### config.mk
export PLATFORM = ihp-sg13g2
export DESIGN_NAME = filter_sequencer
export DESIGN_NICKNAME = d
export VERILOG_FILES = /design/src/rtl/filter_seq_pkg.sv /design/src/rtl/seq_watchdog.sv /design/src/rtl/filter_sequencer.sv
export SDC_FILE = /design/constraint.sdc
export NUM_CORES = 1
export LEC_CHECK = 0
export ABC_AREA = 1
export BUFFER_PORTS_ARGS = -buffer_cell sg13g2_buf_2
export CELL_PAD_IN_SITES_DETAIL_PLACEMENT = 1
export CELL_PAD_IN_SITES_GLOBAL_PLACEMENT = 1
export CORE_ASPECT_RATIO = 1.1
export CORE_MARGIN = 25
export CORE_UTILIZATION = 42
export DETAILED_ROUTE_END_ITERATION = 7
export PLACE_DENSITY = 0.81
export SYNTH_ARGS = -nofsm -noshare
export SYNTH_HDL_FRONTEND = slang
export SYNTH_SLANG_ARGS = --single-unit
### constraint.sdc
create_clock -name clk -period 2.15 [get_ports clk]
set_clock_uncertainty 0.2 [all_clocks]
set_input_delay 0.43 -clock clk [delete_from_list [all_inputs] [get_ports clk]]
set_output_delay 0.43 -clock clk [all_outputs]
set_load 0.005 [all_outputs]
### src/rtl/filter_seq_pkg.sv
// Shared types and defaults for the biquad-engine stage sequencer.
package filter_seq_pkg;

    localparam int DEF_NUM_STAGES = 4;
    localparam int DEF_DATA_W     = 16;
    localparam int DEF_TIMEOUT    = 64;

    typedef enum logic [1:0] {
        S_IDLE  = 2'd0,
        S_ISSUE = 2'd1,
        S_WAIT  = 2'd2,
        S_EMIT  = 2'd3
    } seq_state_t;

    // Stage index width, never narrower than one bit.
    function automatic int idx_w(input int n);
        int w;
        w = $clog2(n);
        return (w < 1) ? 1 : w;
    endfunction

endpackage

### src/rtl/seq_watchdog.sv
// WAIT-phase timeout: down-counter preloaded while clear is high, expires at terminal count.
module seq_watchdog
    import filter_seq_pkg::*;
#(
    parameter int TIMEOUT = DEF_TIMEOUT
) (
    input  logic clk,
    input  logic reset,
    input  logic clear,
    input  logic enable,
    output logic expired
);

    localparam int              CNT_W = (TIMEOUT > 1) ? $clog2(TIMEOUT) : 1;
    localparam logic [CNT_W-1:0] LOAD = CNT_W'(TIMEOUT - 1);

    logic [CNT_W-1:0] count;

    always_ff @(posedge clk or posedge reset) begin
        if (reset) begin
            count <= LOAD;
        end else if (clear) begin
            count <= LOAD;
        end else if (enable && (count != '0)) begin
            count <= count - 1'b1;
        end
    end

    // The TIMEOUT-th enabled cycle sees the counter at zero.
    assign expired = enable && (count == '0);

endmodule

### src/rtl/filter_sequencer.sv
// Per-sample scheduler for the shared biquad engine: walks NUM_STAGES stages with bypass.
// Optional WAIT watchdog enabled by defining FILTER_SEQ_WATCHDOG_EN.
//
// state   | meaning
// IDLE    | waiting for sample_valid
// ISSUE   | current stage: skip if bypassed, otherwise start engine
// WAIT    | waiting for eng_done of current stage
// EMIT    | sample_out_valid pulse, then back to IDLE
module filter_sequencer
    import filter_seq_pkg::*;
#(
    parameter int   NUM_STAGES = DEF_NUM_STAGES,
    parameter int   DATA_W     = DEF_DATA_W,
    parameter int   TIMEOUT    = DEF_TIMEOUT,
    localparam int  IDX_W      = idx_w(NUM_STAGES)
) (
    input  logic                     clk,
    input  logic                     reset,
    input  logic                     sample_valid,
    input  logic signed [DATA_W-1:0] sample_in,
    input  logic [NUM_STAGES-1:0]    stage_bypass,
    input  logic                     flags_clr,
    output logic                     eng_start,
    output logic [IDX_W-1:0]         eng_sel,
    output logic signed [DATA_W-1:0] eng_in,
    input  logic signed [DATA_W-1:0] eng_out,
    input  logic                     eng_done,
    output logic signed [DATA_W-1:0] sample_out,
    output logic                     sample_out_valid,
    output logic                     busy,
    output logic                     overrun,
    output logic                     fault
);

    localparam logic [IDX_W-1:0] LAST_IDX = IDX_W'(NUM_STAGES - 1);

    seq_state_t              state, state_nxt;
    logic [IDX_W-1:0]        idx, idx_nxt;
    logic [DATA_W-1:0]       work, work_nxt;
    logic [NUM_STAGES-1:0]   byp, byp_nxt;

    logic                    is_last;
    logic                    wd_expired;
    logic                    abort;
    logic                    drop;

    logic                    start_nxt;
    logic [IDX_W-1:0]        sel_nxt;
    logic [DATA_W-1:0]       in_nxt;
    logic [DATA_W-1:0]       out_nxt;
    logic                    out_valid_nxt;
    logic                    overrun_nxt;

    assign is_last = (idx == LAST_IDX);
    assign drop    = sample_valid && (state != S_IDLE);
    // eng_done on the expiry cycle still counts as a normal completion.
    assign abort   = (state == S_WAIT) && !eng_done && wd_expired;
    assign busy    = (state != S_IDLE);

    always_ff @(posedge clk or posedge reset) begin
        if (reset) begin
            state <= S_IDLE;
            idx   <= '0;
            work  <= '0;
            byp   <= '0;
        end else begin
            state <= state_nxt;
            idx   <= idx_nxt;
            work  <= work_nxt;
            byp   <= byp_nxt;
        end
    end

    always_comb begin
        state_nxt = state;
        idx_nxt   = idx;
        work_nxt  = work;
        byp_nxt   = byp;
        unique case (state)
            S_IDLE: begin
                if (sample_valid) begin
                    work_nxt  = sample_in;
                    byp_nxt   = stage_bypass;
                    idx_nxt   = '0;
                    state_nxt = S_ISSUE;
                end
            end
            S_ISSUE: begin
                if (byp[idx]) begin
                    if (is_last) begin
                        state_nxt = S_EMIT;
                    end else begin
                        idx_nxt = idx + 1'b1;
                    end
                end else begin
                    state_nxt = S_WAIT;
                end
            end
            S_WAIT: begin
                if (eng_done) begin
                    work_nxt = eng_out;
                    if (is_last) begin
                        state_nxt = S_EMIT;
                    end else begin
                        idx_nxt   = idx + 1'b1;
                        state_nxt = S_ISSUE;
                    end
                end else if (abort) begin
                    state_nxt = S_IDLE;
                end
            end
            S_EMIT: begin
                state_nxt = S_IDLE;
            end
            default: begin
                state_nxt = S_IDLE;
            end
        endcase
    end

    // Outputs are registered from next-state values so they are valid in the ISSUE/EMIT cycle itself.
    always_comb begin
        start_nxt     = 1'b0;
        sel_nxt       = eng_sel;
        in_nxt        = eng_in;
        out_valid_nxt = 1'b0;
        out_nxt       = sample_out;
        if ((state_nxt == S_ISSUE) && !byp_nxt[idx_nxt]) begin
            start_nxt = 1'b1;
            sel_nxt   = idx_nxt;
            in_nxt    = work_nxt;
        end
        if (state_nxt == S_EMIT) begin
            out_valid_nxt = 1'b1;
            out_nxt       = work_nxt;
        end
        if (drop) begin
            overrun_nxt = 1'b1;
        end else if (flags_clr) begin
            overrun_nxt = 1'b0;
        end else begin
            overrun_nxt = overrun;
        end
    end

    always_ff @(posedge clk or posedge reset) begin
        if (reset) begin
            eng_start        <= 1'b0;
            eng_sel          <= '0;
            eng_in           <= '0;
            sample_out       <= '0;
            sample_out_valid <= 1'b0;
            overrun          <= 1'b0;
        end else begin
            eng_start        <= start_nxt;
            eng_sel          <= sel_nxt;
            eng_in           <= in_nxt;
            sample_out       <= out_nxt;
            sample_out_valid <= out_valid_nxt;
            overrun          <= overrun_nxt;
        end
    end

`ifdef FILTER_SEQ_WATCHDOG_EN
    seq_watchdog #(
        .TIMEOUT (TIMEOUT)
    ) u_watchdog (
        .clk     (clk),
        .reset   (reset),
        .clear   (state != S_WAIT),
        .enable  (state == S_WAIT),
        .expired (wd_expired)
    );

    always_ff @(posedge clk or posedge reset) begin
        if (reset) begin
            fault <= 1'b0;
        end else if (abort) begin
            fault <= 1'b1;
        end else if (flags_clr) begin
            fault <= 1'b0;
        end
    end
`else
    assign wd_expired = 1'b0;
    assign fault      = 1'b0;
`endif

endmodule

==> results of run 1 <==
[cells by family (layout without fill, tap and decap cells)]
logic type | after synthesis | after routing | synth area share (%)
flip-flops | 61 | 61 | 59.4
AO/OA/AOI/OAI | 37 | 37 | 7.46
other | 1 | 1 | 0.144
AND/OR/NAND/NOR | 131 | 131 | 21.3
buffers and inverters | 32 | 148 | 5.92
multiplexers | 16 | 16 | 5.77
[state kept, by name (all words and copies together) (netlist names)]
register,flops
eng_in,16
sample_out,16
work,16
byp,4
eng_sel,2
idx,2
state,2
eng_start,1
overrun,1
sample_out_valid,1
[critical path, stage by stage (launching register included)]
cell      delay, ps
dfrbpq_1        250
inv_4            50
nand2_1          40
nand3_1         100
nand3_1         100
nand2_1          70
nand2_1          50
nand2_2          70
nand2_2          50
nand2_1          80
nor2b_1          90
nor2b_1         110
buf_1           200
nand3_1         100
nand2_1          50
[path summary, 6_finish.rpt]
| path | end | slack, ps | depth (start not counted) |
|---|---|---|---|
| hold / removal | eng_in[14] | 90 | 2 |
| hold reg to reg | eng_in[14] | 90 | 2 |
| max in group asynchronous | byp[1] | 1040 | 4 |
| setup / recovery | eng_in[9] | 420 | 14 |
| min in group asynchronous | work[9] | 180 | 2 |
| setup reg to reg | eng_in[9] | 420 | 14 |
[power by group through the flow]
stage	clock (mW)	sequential [mW]	combinational (mW)
after floorplan	0	2.49	1.10
after global placement	0	2.52	1.60
after detailed placement	0	2.52	1.65
after CTS	0.892	2.51	1.66
after global routing	0.942	2.56	1.84
final	0.879	2.51	1.62
[cells in the final DEF, fill, tap and decap left out]
master / instances
inv_1: 15
nand2b_1: 3
inv_4: 1
a22oi_1: 14
inv_2: 1
buf_2: 81
a21oi_1: 17
nand2_1: 57
nand2_2: 12
mux2_1: 16
and2_1: 1
nand3_1: 30
tielo: 1
dfrbpq_1: 61
a21o_1: 1
buf_4: 1
a221oi_1: 2
nor2_2: 1
buf_1: 32
nor2b_1: 6
o21ai_1: 3
nor2_1: 21
buf_8: 17
[synthesized netlist by cell type]
library cell  instances  share of area (%)
dfrbpq_1             61                 59
nand2_1              57                8.2
nand3_1              30                5.4
nor2_1               21                3.0
a21oi_1              17                3.1
mux2_1               16                5.8
a22oi_1              14                3.0
inv_1                12                1.3
nand2_2              12                2.6
buf_2                 8                1.4
buf_1                 6               0.87
nor2b_1               6                1.1
nand2b_1              3               0.54
o21ai_1               3               0.54
a221oi_1              2               0.58
buf_4                 2               0.58
a21o_1                1               0.25
and2_1                1               0.18
buf_16                1               0.90
buf_8                 1               0.47
inv_2                 1               0.14
inv_4                 1               0.22
nor2_2                1               0.22
tielo                 1               0.14
[stage by stage]
stage,util (%),instances
final,54.7,394
after CTS,54.7,394
after floorplan,-,278
after detailed placement,51.1,374
after global placement,51.1,374
after global routing,54.7,394
[routing by layer]
layer | up-vias | share of wire, %
Metal1 | 1209 | -
Metal5 | - | 0
Metal3 | 16 | 42
Metal4 | 0 | 0.73
Metal2 | 1066 | 57
[area by class of cell]
class                           instances  area [µm²]
Fill cell                             755        5150
Sequential cell                        61        2990
Multi-Input combinational cell        184        1740
Timing Repair Buffer                  114         991
Clock buffer                           17         392
Inverter                               14        83.5
Clock inverter                          3        16.3
Tie cell                                1        7.26
==> reports/results.tsv, run 1 <==
metric	value	unit
status	complete, but fails checks	
violations	max-fanout violations	
rsz0062_at_grt	no	
insertion_delay	330	ps
powerDensity	805	nW/µm²
worstReg2RegStart	idx[0]	
tns	0	ps
swShare	28.0	%
cts_tree	built	
metal3_usage	10.2	%
io_buffers	78	
initial_core_util	44.3	%
crit_required	2160	ps
place_congestion	0.525	
cts_sinks	61	
synth_seq_cells	61	
drt_iter0_drc	84	
grt_use_metal2	16.7	%
nNetsFinal	434	
final_layout_size_suffix_gt1_share	28.9	%
drt-total-wl	11700	µm
drc	0	
nWellTaps	0	
metal4_length	86	µm
cp_max_fo	8	
hold_viol	0	
clockRootBuffer	buf_4	
worstSetupStartpoint	idx[0]	
grt_util_all_layers	6.55	%
ctsResizeCount	0	
vias	2291	
cp.arrival	1750	ps
grt_max_degree	17	
slew_violations	0	
chipHeight	165	µm
diodes	0	
dpl.hpwl	9400	µm
cts_setup_buffers	0	
min_from	eng_in[14]	
max_slew.worst_pin.slew	259	ps
layout_setup_ws	416	ps
hold_buffers	0	
grt_pass1_wl	17900	µm
core_area	11400	µm²
switchingPower	1.40	mW
ys_warn_count	1	
overflow	0	
setup_viol	0	
cp-end-kind	register	
die_width	154	µm
min_period_over_period	80.7	%
synth_nets	319	
peakVddDrop	12.4	mV
wl_metal2	6670	µm
yosysSeqAreaShare	59.4	%
p_total	5.00	mW
p_clk_share	17.6	%
ant_nets	0	
antenna_found_initial	0	
cts_made_buffers	17	
routedWlPerCell	29.7	µm
busiest_layer	Metal2	
period_minus_slack	1730	ps
vias_per_cell	5.81	
die_area	25400	µm²
critical_path.startpoint_type	register	
maxSlewHeadroom	89.7	%
synth_cell_types	24	
wl_metal3	4960	µm
crit_type	register to register	
comb_power_share	32.3	%
io_pins	80	
synth_cells	278	
areaGrowthSynthToFinish	23.6	%
htreeDepth	4	
dr.pass1.iters	4	
clock.fmax	577	MHz
power_frac_seq	50.1	%
final_cell_area	6210	µm²
dp_slack	229	ps
clockBufferDepth	2	
drv_fanout	1	
leakagePower	326	nW
metal4_usage	0.128	%
syn-cell-area	5030	µm²
hold_path_class	register to register	
dpl-instance-area	5810	µm²
drv_cap	0	
synth.avg_cell_area	18.1	µm²
internal_power	3.60	mW
grt_pass1_vias	2554	
rows	29	
cts.reportedPaths.clkPinSlew	30	ps
hold_slack	88.7	ps
No activity file was read; power rests on OpenSTA's default activity.
==> inputs of run 2 (changes only) <==
CORE_UTILIZATION = 38   (was 42)
PLACE_DENSITY = 0.78   (was 0.81)
clock period = 1.52 ns   (was 2.15 ns; I/O delays follow)
==> run 2 against run 1 <==
Effect of this change:
- the flow finishes with violations (max-fanout violations, negative setup slack)
- cell count grew 15%
- count of clock-buffer cells in the layout is the same
- sequential power grew 43%
- die area grew 7.2%
- critical path type unchanged
- largest cell class unchanged
- largest power group unchanged
==> reports/results.tsv, run 2 (synthesis gave the netlist of run 1 again) <==
metric	value	unit	change
status	complete, but fails checks		unchanged
violations	max-fanout violations, negative setup slack		was max-fanout violations
slew_violations	0		unchanged
areaGrowthSynthToFinish	42.4	%	was 23.6%
cts_tree	built		unchanged
final_cells	454		was 394
swShare	29.0	%	was 28.0%
nNetsFinal	494		was 434
grt_max_degree	17		unchanged
path_cells	buf_1 > nor2b_1 > nand2_2 > buf_1 > inv_1 > buf_2 > a22oi_1 > a21oi_1 > nand3_1 > nand2_1		was inv_4 > nand2_1 > nand3_1 > nand3_1 > nand2_1 > nand2_1 > nand2_2 > nand2_2 > nand2_1 > nor2b_1 > nor2b_1 > buf_1 > nand3_1 > nand2_1
dpl.hpwl	9930	µm	was 9400 µm
period_minus_slack	1660	ps	was 1730 ps
multiInputGateArea	1780	µm²	was 1740 µm²
regArea	3000	µm²	was 2990 µm²
crit_required	1540	ps	was 2160 ps
final_cell_mix	buf_2 (88), dfrbpq_1 (57), buf_1 (53)		was buf_2 (81), dfrbpq_1 (61), nand2_1 (57)
final_common_cell	buf_2		unchanged
hold_path_class	primary input to register		was register to register
io_pins	80		unchanged
critical_path.startpoint_type	register		unchanged
drt_iter0_drc	151		was 84
place_congestion	0.545		was 0.525
cp.arrival	1680	ps	was 1750 ps
leakagePower	361	nW	was 326 nW
cp_max_fo	5		was 8
insertion_delay	340	ps	was 330 ps
die_area	27300	µm²	was 25,400 µm²
placedCellCount	394		was 374
clockBufferDepth	2		unchanged
dpl-instance-area	6010	µm²	was 5810 µm²
max_slew.worst_pin.slew	236	ps	was 259 ps
p_clk_share	15.3	%	was 17.6%
final_cell_area	7160	µm²	was 6210 µm²
switchingPower	2.39	mW	was 1.40 mW
metal4_usage	0	%	was 0.128%
slowest_delay	200	ps	was 250 ps
diodes	0		unchanged
die_width	160	µm	was 154 µm
nFillCells	846		was 755
metal3_usage	10.6	%	was 10.2%
grt_pass1_vias	2892		was 2,554
hold_viol	0		unchanged
power_frac_seq	43.4	%	was 50.1%
htreeDepth	4		unchanged
busiest_layer	Metal2		unchanged
overflow	0		unchanged
vias_per_cell	5.86		was 5.81
core_area	12800	µm²	was 11,400 µm²
maxSlewHeadroom	90.6	%	was 89.7%
cts.reportedPaths.clkPinSlew	30	ps	about the same
grt_use_metal2	17.8	%	was 16.7%
layout_setup_ws	-140	ps	was 416 ps
vias	2661		was 2,291
clock.fmax	603	MHz	was 577 MHz
drt-total-wl	14400	µm	was 11,700 µm
crit_type	register to register		unchanged
drv_cap	0		unchanged
cp-end-kind	register		unchanged
peakVddDrop	11.4	mV	was 12.4 mV
drv_fanout	1		unchanged
comb_power_share	41.3	%	was 32.3%
initial_core_util	39.4	%	was 44.3%
cts_sinks	61		unchanged
crit_top_cell	buf_1		was nand2_1
cp.buffers_inverters	4		was 2
internal_power	5.86	mW	was 3.60 mW
grt_pass1_wl	20500	µm	was 17,900 µm
final_layout_size_suffix_gt1_share	34.1	%	was 28.9%
clockRootBuffer	buf_4		unchanged
rows	31		was 29
setup_viol	38		was 0
io_buffers	78		unchanged
rsz0062_at_grt	yes		was no
slowest_stage	dfrbpq_2		was dfrbpq_1
min_period_over_period	109	%	was 80.7%
antenna_found_initial	0		unchanged
cts_made_buffers	17		unchanged
powerDensity	1150	nW/µm²	was 805 nW/µm²
cp_top_family	buffers and inverters		was simple AND/OR/NAND/NOR gates
nWellTaps	0		unchanged
final_util	56.1	%	was 54.7%
dr.pass1.iters	4		unchanged
drc	0		unchanged
ant_nets	0		unchanged
routedWlPerCell	31.8	µm	was 29.7 µm
grt_util_all_layers	6.89	%	was 6.55%
chipHeight	171	µm	was 165 µm
top_regs	eng_in (16), sample_out (16), work (16)		unchanged
-- run 2: area by class of cell --
type,count,area share [%]
Sequential cell,61,41.8
Tie cell,1,0.101
Inverter,14,1.39
Timing Repair Buffer,174,26.2
Clock inverter,3,0.228
Clock buffer,17,5.47
Multi-Input combinational cell,184,24.8
-- run 2: per-stage QoR --
stage                     total power [mW]  hold WS, ps  setup slack (ps)  TNS (ps)
after global placement                6.01         76.7              -109     -1980
after CTS                             7.82         14.7             0.132         0
after detailed placement              6.13         79.9              -225     -4360
after floorplan                       5.09         73.3              12.1         0
final                                 8.25         17.8              -140     -2400
after global routing                  8.72         8.67              -248     -6070
-- run 2: power by group through the flow --
stage	Sequential (mW)	Clock, mW	Combinational, mW
6_report	3.59	1.26	3.41
5_1_grt	3.64	1.36	3.71
4_1_cts	3.58	1.28	2.97
3_5_place_dp	3.58	0	2.55
3_3_place_gp	3.55	0	2.46
2_1_floorplan	3.52	0	1.56
-- run 2: what timing repair did --
| item | CTS | global route |
|---|---|---|
| pin swaps | 9 | 11 |
| setup buffers | 15 | 11 |
| hold buffers | 16 | 0 |
| hold endpoints to repair | 16 | 0 |
| gates resized for setup | 24 | 23 |
| setup endpoints to repair | 20 | 37 |
-- run 2: worst paths after layout --
check	cells past startpoint	from	end	slack [ps]
min	3	stage_bypass[1]	byp[1]	20
max in group asynchronous	4	reset	state[0]	730
min in group asynchronous	2	reset	sample_out[7]	30
max reg2reg	10	state[0]	eng_in[13]	-140
max	10	state[0]	eng_in[13]	-140
min reg2reg	2	eng_in[10]	eng_in[10]	90
-- run 2: tightest hold or removal path, cell delays in order --
cell,delay (ps)
buf_2,50
o21ai_1,90
inv_1,40
-- run 2: layer usage --
layer | vias up | wire (µm)
Metal1 | 1325 | -
Metal2 | 1256 | 7970
Metal3 | 80 | 5920
Metal4 | 0 | 528
Metal5 | - | 0
==> inputs of run 3 (changes only) <==
PLACE_DENSITY = unset   (was 0.78)
PLACE_DENSITY_LB_ADDON = 0.25   (was unset)
==> run 3 against run 2 <==
Effect of this change:
- the flow still finishes with violations (max-fanout violations, negative setup slack)
- sequential share of layout area rose by 0.82 points
- critical endpoint is now eng_in[11]
- count of clock-buffer cells in the layout did not move
- utilization fell by 1.1 points
- flip-flop and latch count did not move
==> reports/results.tsv, run 3 (synthesis gave the netlist of run 1 again) <==
metric	value	unit	change
status	complete, but fails checks		unchanged
violations	max-fanout violations, negative setup slack		unchanged
grt_max_degree	17		unchanged
overflow	0		unchanged
hold_viol	0		unchanged
clockBufferDepth	2		unchanged
dpl.hpwl	9720	µm	was 9930 µm
dr.pass1.iters	4		unchanged
rows	31		unchanged
die_area	27300	µm²	unchanged
routedWlPerCell	28.3	µm	was 31.8 µm
dpl-instance-area	6080	µm²	was 6010 µm²
drv_fanout	1		unchanged
crit_required	1540	ps	about the same
min_period_over_period	101	%	was 109%
core_area	12800	µm²	unchanged
initial_core_util	39.4	%	unchanged
drt_iter0_drc	100		was 151
io_buffers	78		unchanged
nNetsFinal	485		was 494
powerDensity	1120	nW/µm²	was 1150 nW/µm²
die_width	160	µm	unchanged
diodes	0		unchanged
cp_max_fo	6		was 5
drt-total-wl	12600	µm	was 14,400 µm
clockRootBuffer	buf_4		unchanged
nWellTaps	0		unchanged
nFillCells	852		was 846
crit_type	register to register		unchanged
grt_use_metal2	17.2	%	was 17.8%
hold_slack	17.8	ps	about the same
grt_pass1_vias	2732		was 2,892
chipHeight	171	µm	unchanged
busiest_layer	Metal2		unchanged
final_cell_mix	buf_2 (92), dfrbpq_1 (58), buf_1 (42)		was buf_2 (88), dfrbpq_1 (57), buf_1 (53)
io_pins	80		unchanged
htreeDepth	4		unchanged
cts_made_buffers	17		unchanged
hold_path_class	primary input to register		unchanged
slew_violations	0		unchanged
cts.reportedPaths.clkPinSlew	30	ps	about the same
setup_viol	5		was 38
clock.fmax	653	MHz	was 603 MHz
layout_setup_ws	-11.9	ps	was -140 ps
max_slew.worst_pin.slew	233	ps	was 236 ps
vias_per_cell	5.47		was 5.86
insertion_delay	330	ps	was 340 ps
grt_pass1_wl	19100	µm	was 20,500 µm
vias	2434		was 2,661
ant_nets	0		unchanged
final_cell_area	7020	µm²	was 7160 µm²
place_congestion	0.517		was 0.545
final_layout_size_suffix_gt1_share	38.2	%	was 34.1%
period_minus_slack	1530	ps	was 1660 ps
antenna_found_initial	0		unchanged
cp.arrival	1550	ps	was 1680 ps
metal4_usage	0	%	unchanged
areaGrowthSynthToFinish	39.6	%	was 42.4%
peakVddDrop	11.5	mV	was 11.4 mV
drc	0		unchanged
drv_cap	0		unchanged
rsz0062_at_grt	yes		unchanged
cts_sinks	61		unchanged
final_common_cell	buf_2		unchanged
top_regs	eng_in (16), sample_out (16), work (16)		unchanged
maxSlewHeadroom	90.7	%	was 90.6%
metal3_usage	9.54	%	was 10.6%
cp-end-kind	register		unchanged
critical_path.startpoint_type	register		unchanged
cts_tree	built		unchanged
leakagePower	371	nW	was 361 nW
grt_util_all_layers	6.45	%	was 6.89%
-- run 3: final timing paths --
kind | from | end | slack (ps) | depth (start not counted)
hold reg to reg | eng_in[12] | eng_in[12] | 90 | 2
max in group asynchronous | reset | work[3] | 680 | 4
setup / recovery | idx[0] | eng_in[11] | -10 | 14
hold / removal | sample_in[4] | work[4] | 20 | 3
setup reg to reg | idx[0] | eng_in[11] | -10 | 14
min in group asynchronous | reset | eng_in[10] | 90 | 3
-- run 3: worst max-delay path, stage by stage (launching register included) --
cell and delay [ps]:
dfrbpq_2 210, inv_4 40, buf_1 70, buf_1 80, a21o_1 110, a21oi_1 70
nand3_1 110, nand2_2 60, inv_2 40, nand3_1 40, nand3_1 120, buf_4 120
buf_8 90, nand2_1 40, nand2_1 40
-- run 3: repair_timing --
action | in CTS | in global routing
hold endpoints to repair | 16 | 0
setup buffers | 4 | 5
hold buffers | 16 | 0
endpoints found under the setup margin | 19 | 37
resized for setup | 10 | 37
pin swaps | 5 | 9
gates cloned | 0 | 0
-- run 3: cell type report --
cell class                      instances  area (µm²)  share of cell area, %
Sequential cell                        61        2990                   42.6
Multi-Input combinational cell        184        1830                   26.1
Clock buffer                           17         392                   5.58
Tie cell                                1        7.26                  0.103
Inverter                               14        90.7                   1.29
Clock inverter                          3        16.3                  0.233
Timing Repair Buffer                  165        1690                   24.1
-- run 3: routing by layer --
metal	wire [µm]	share of wire, %
Metal3	5230	42
Metal5	0	0
Metal2	7340	58
Metal4	21	0.17
-- run 3: power by group --
group	switching, mW	internal, mW
combinational	1.48	1.55
clock	0.453	0.797
sequential	0.250	3.31
-- run 3: stage by stage --
step / util [%] / instances / power (mW) / TNS [ps] / setup slack [ps]
after floorplan: - / 278 / 5.09 / 0 / 12.1
after global placement: 47.6 / 400 / 6.15 / -2350 / -126
after detailed placement: 47.6 / 400 / 6.21 / -2330 / -113
after CTS: 53.4 / 440 / 7.59 / 0 / 0.00999
after global routing: 55.0 / 445 / 8.33 / -2270 / -141
final: 55.0 / 445 / 7.84 / -25.4 / -11.9
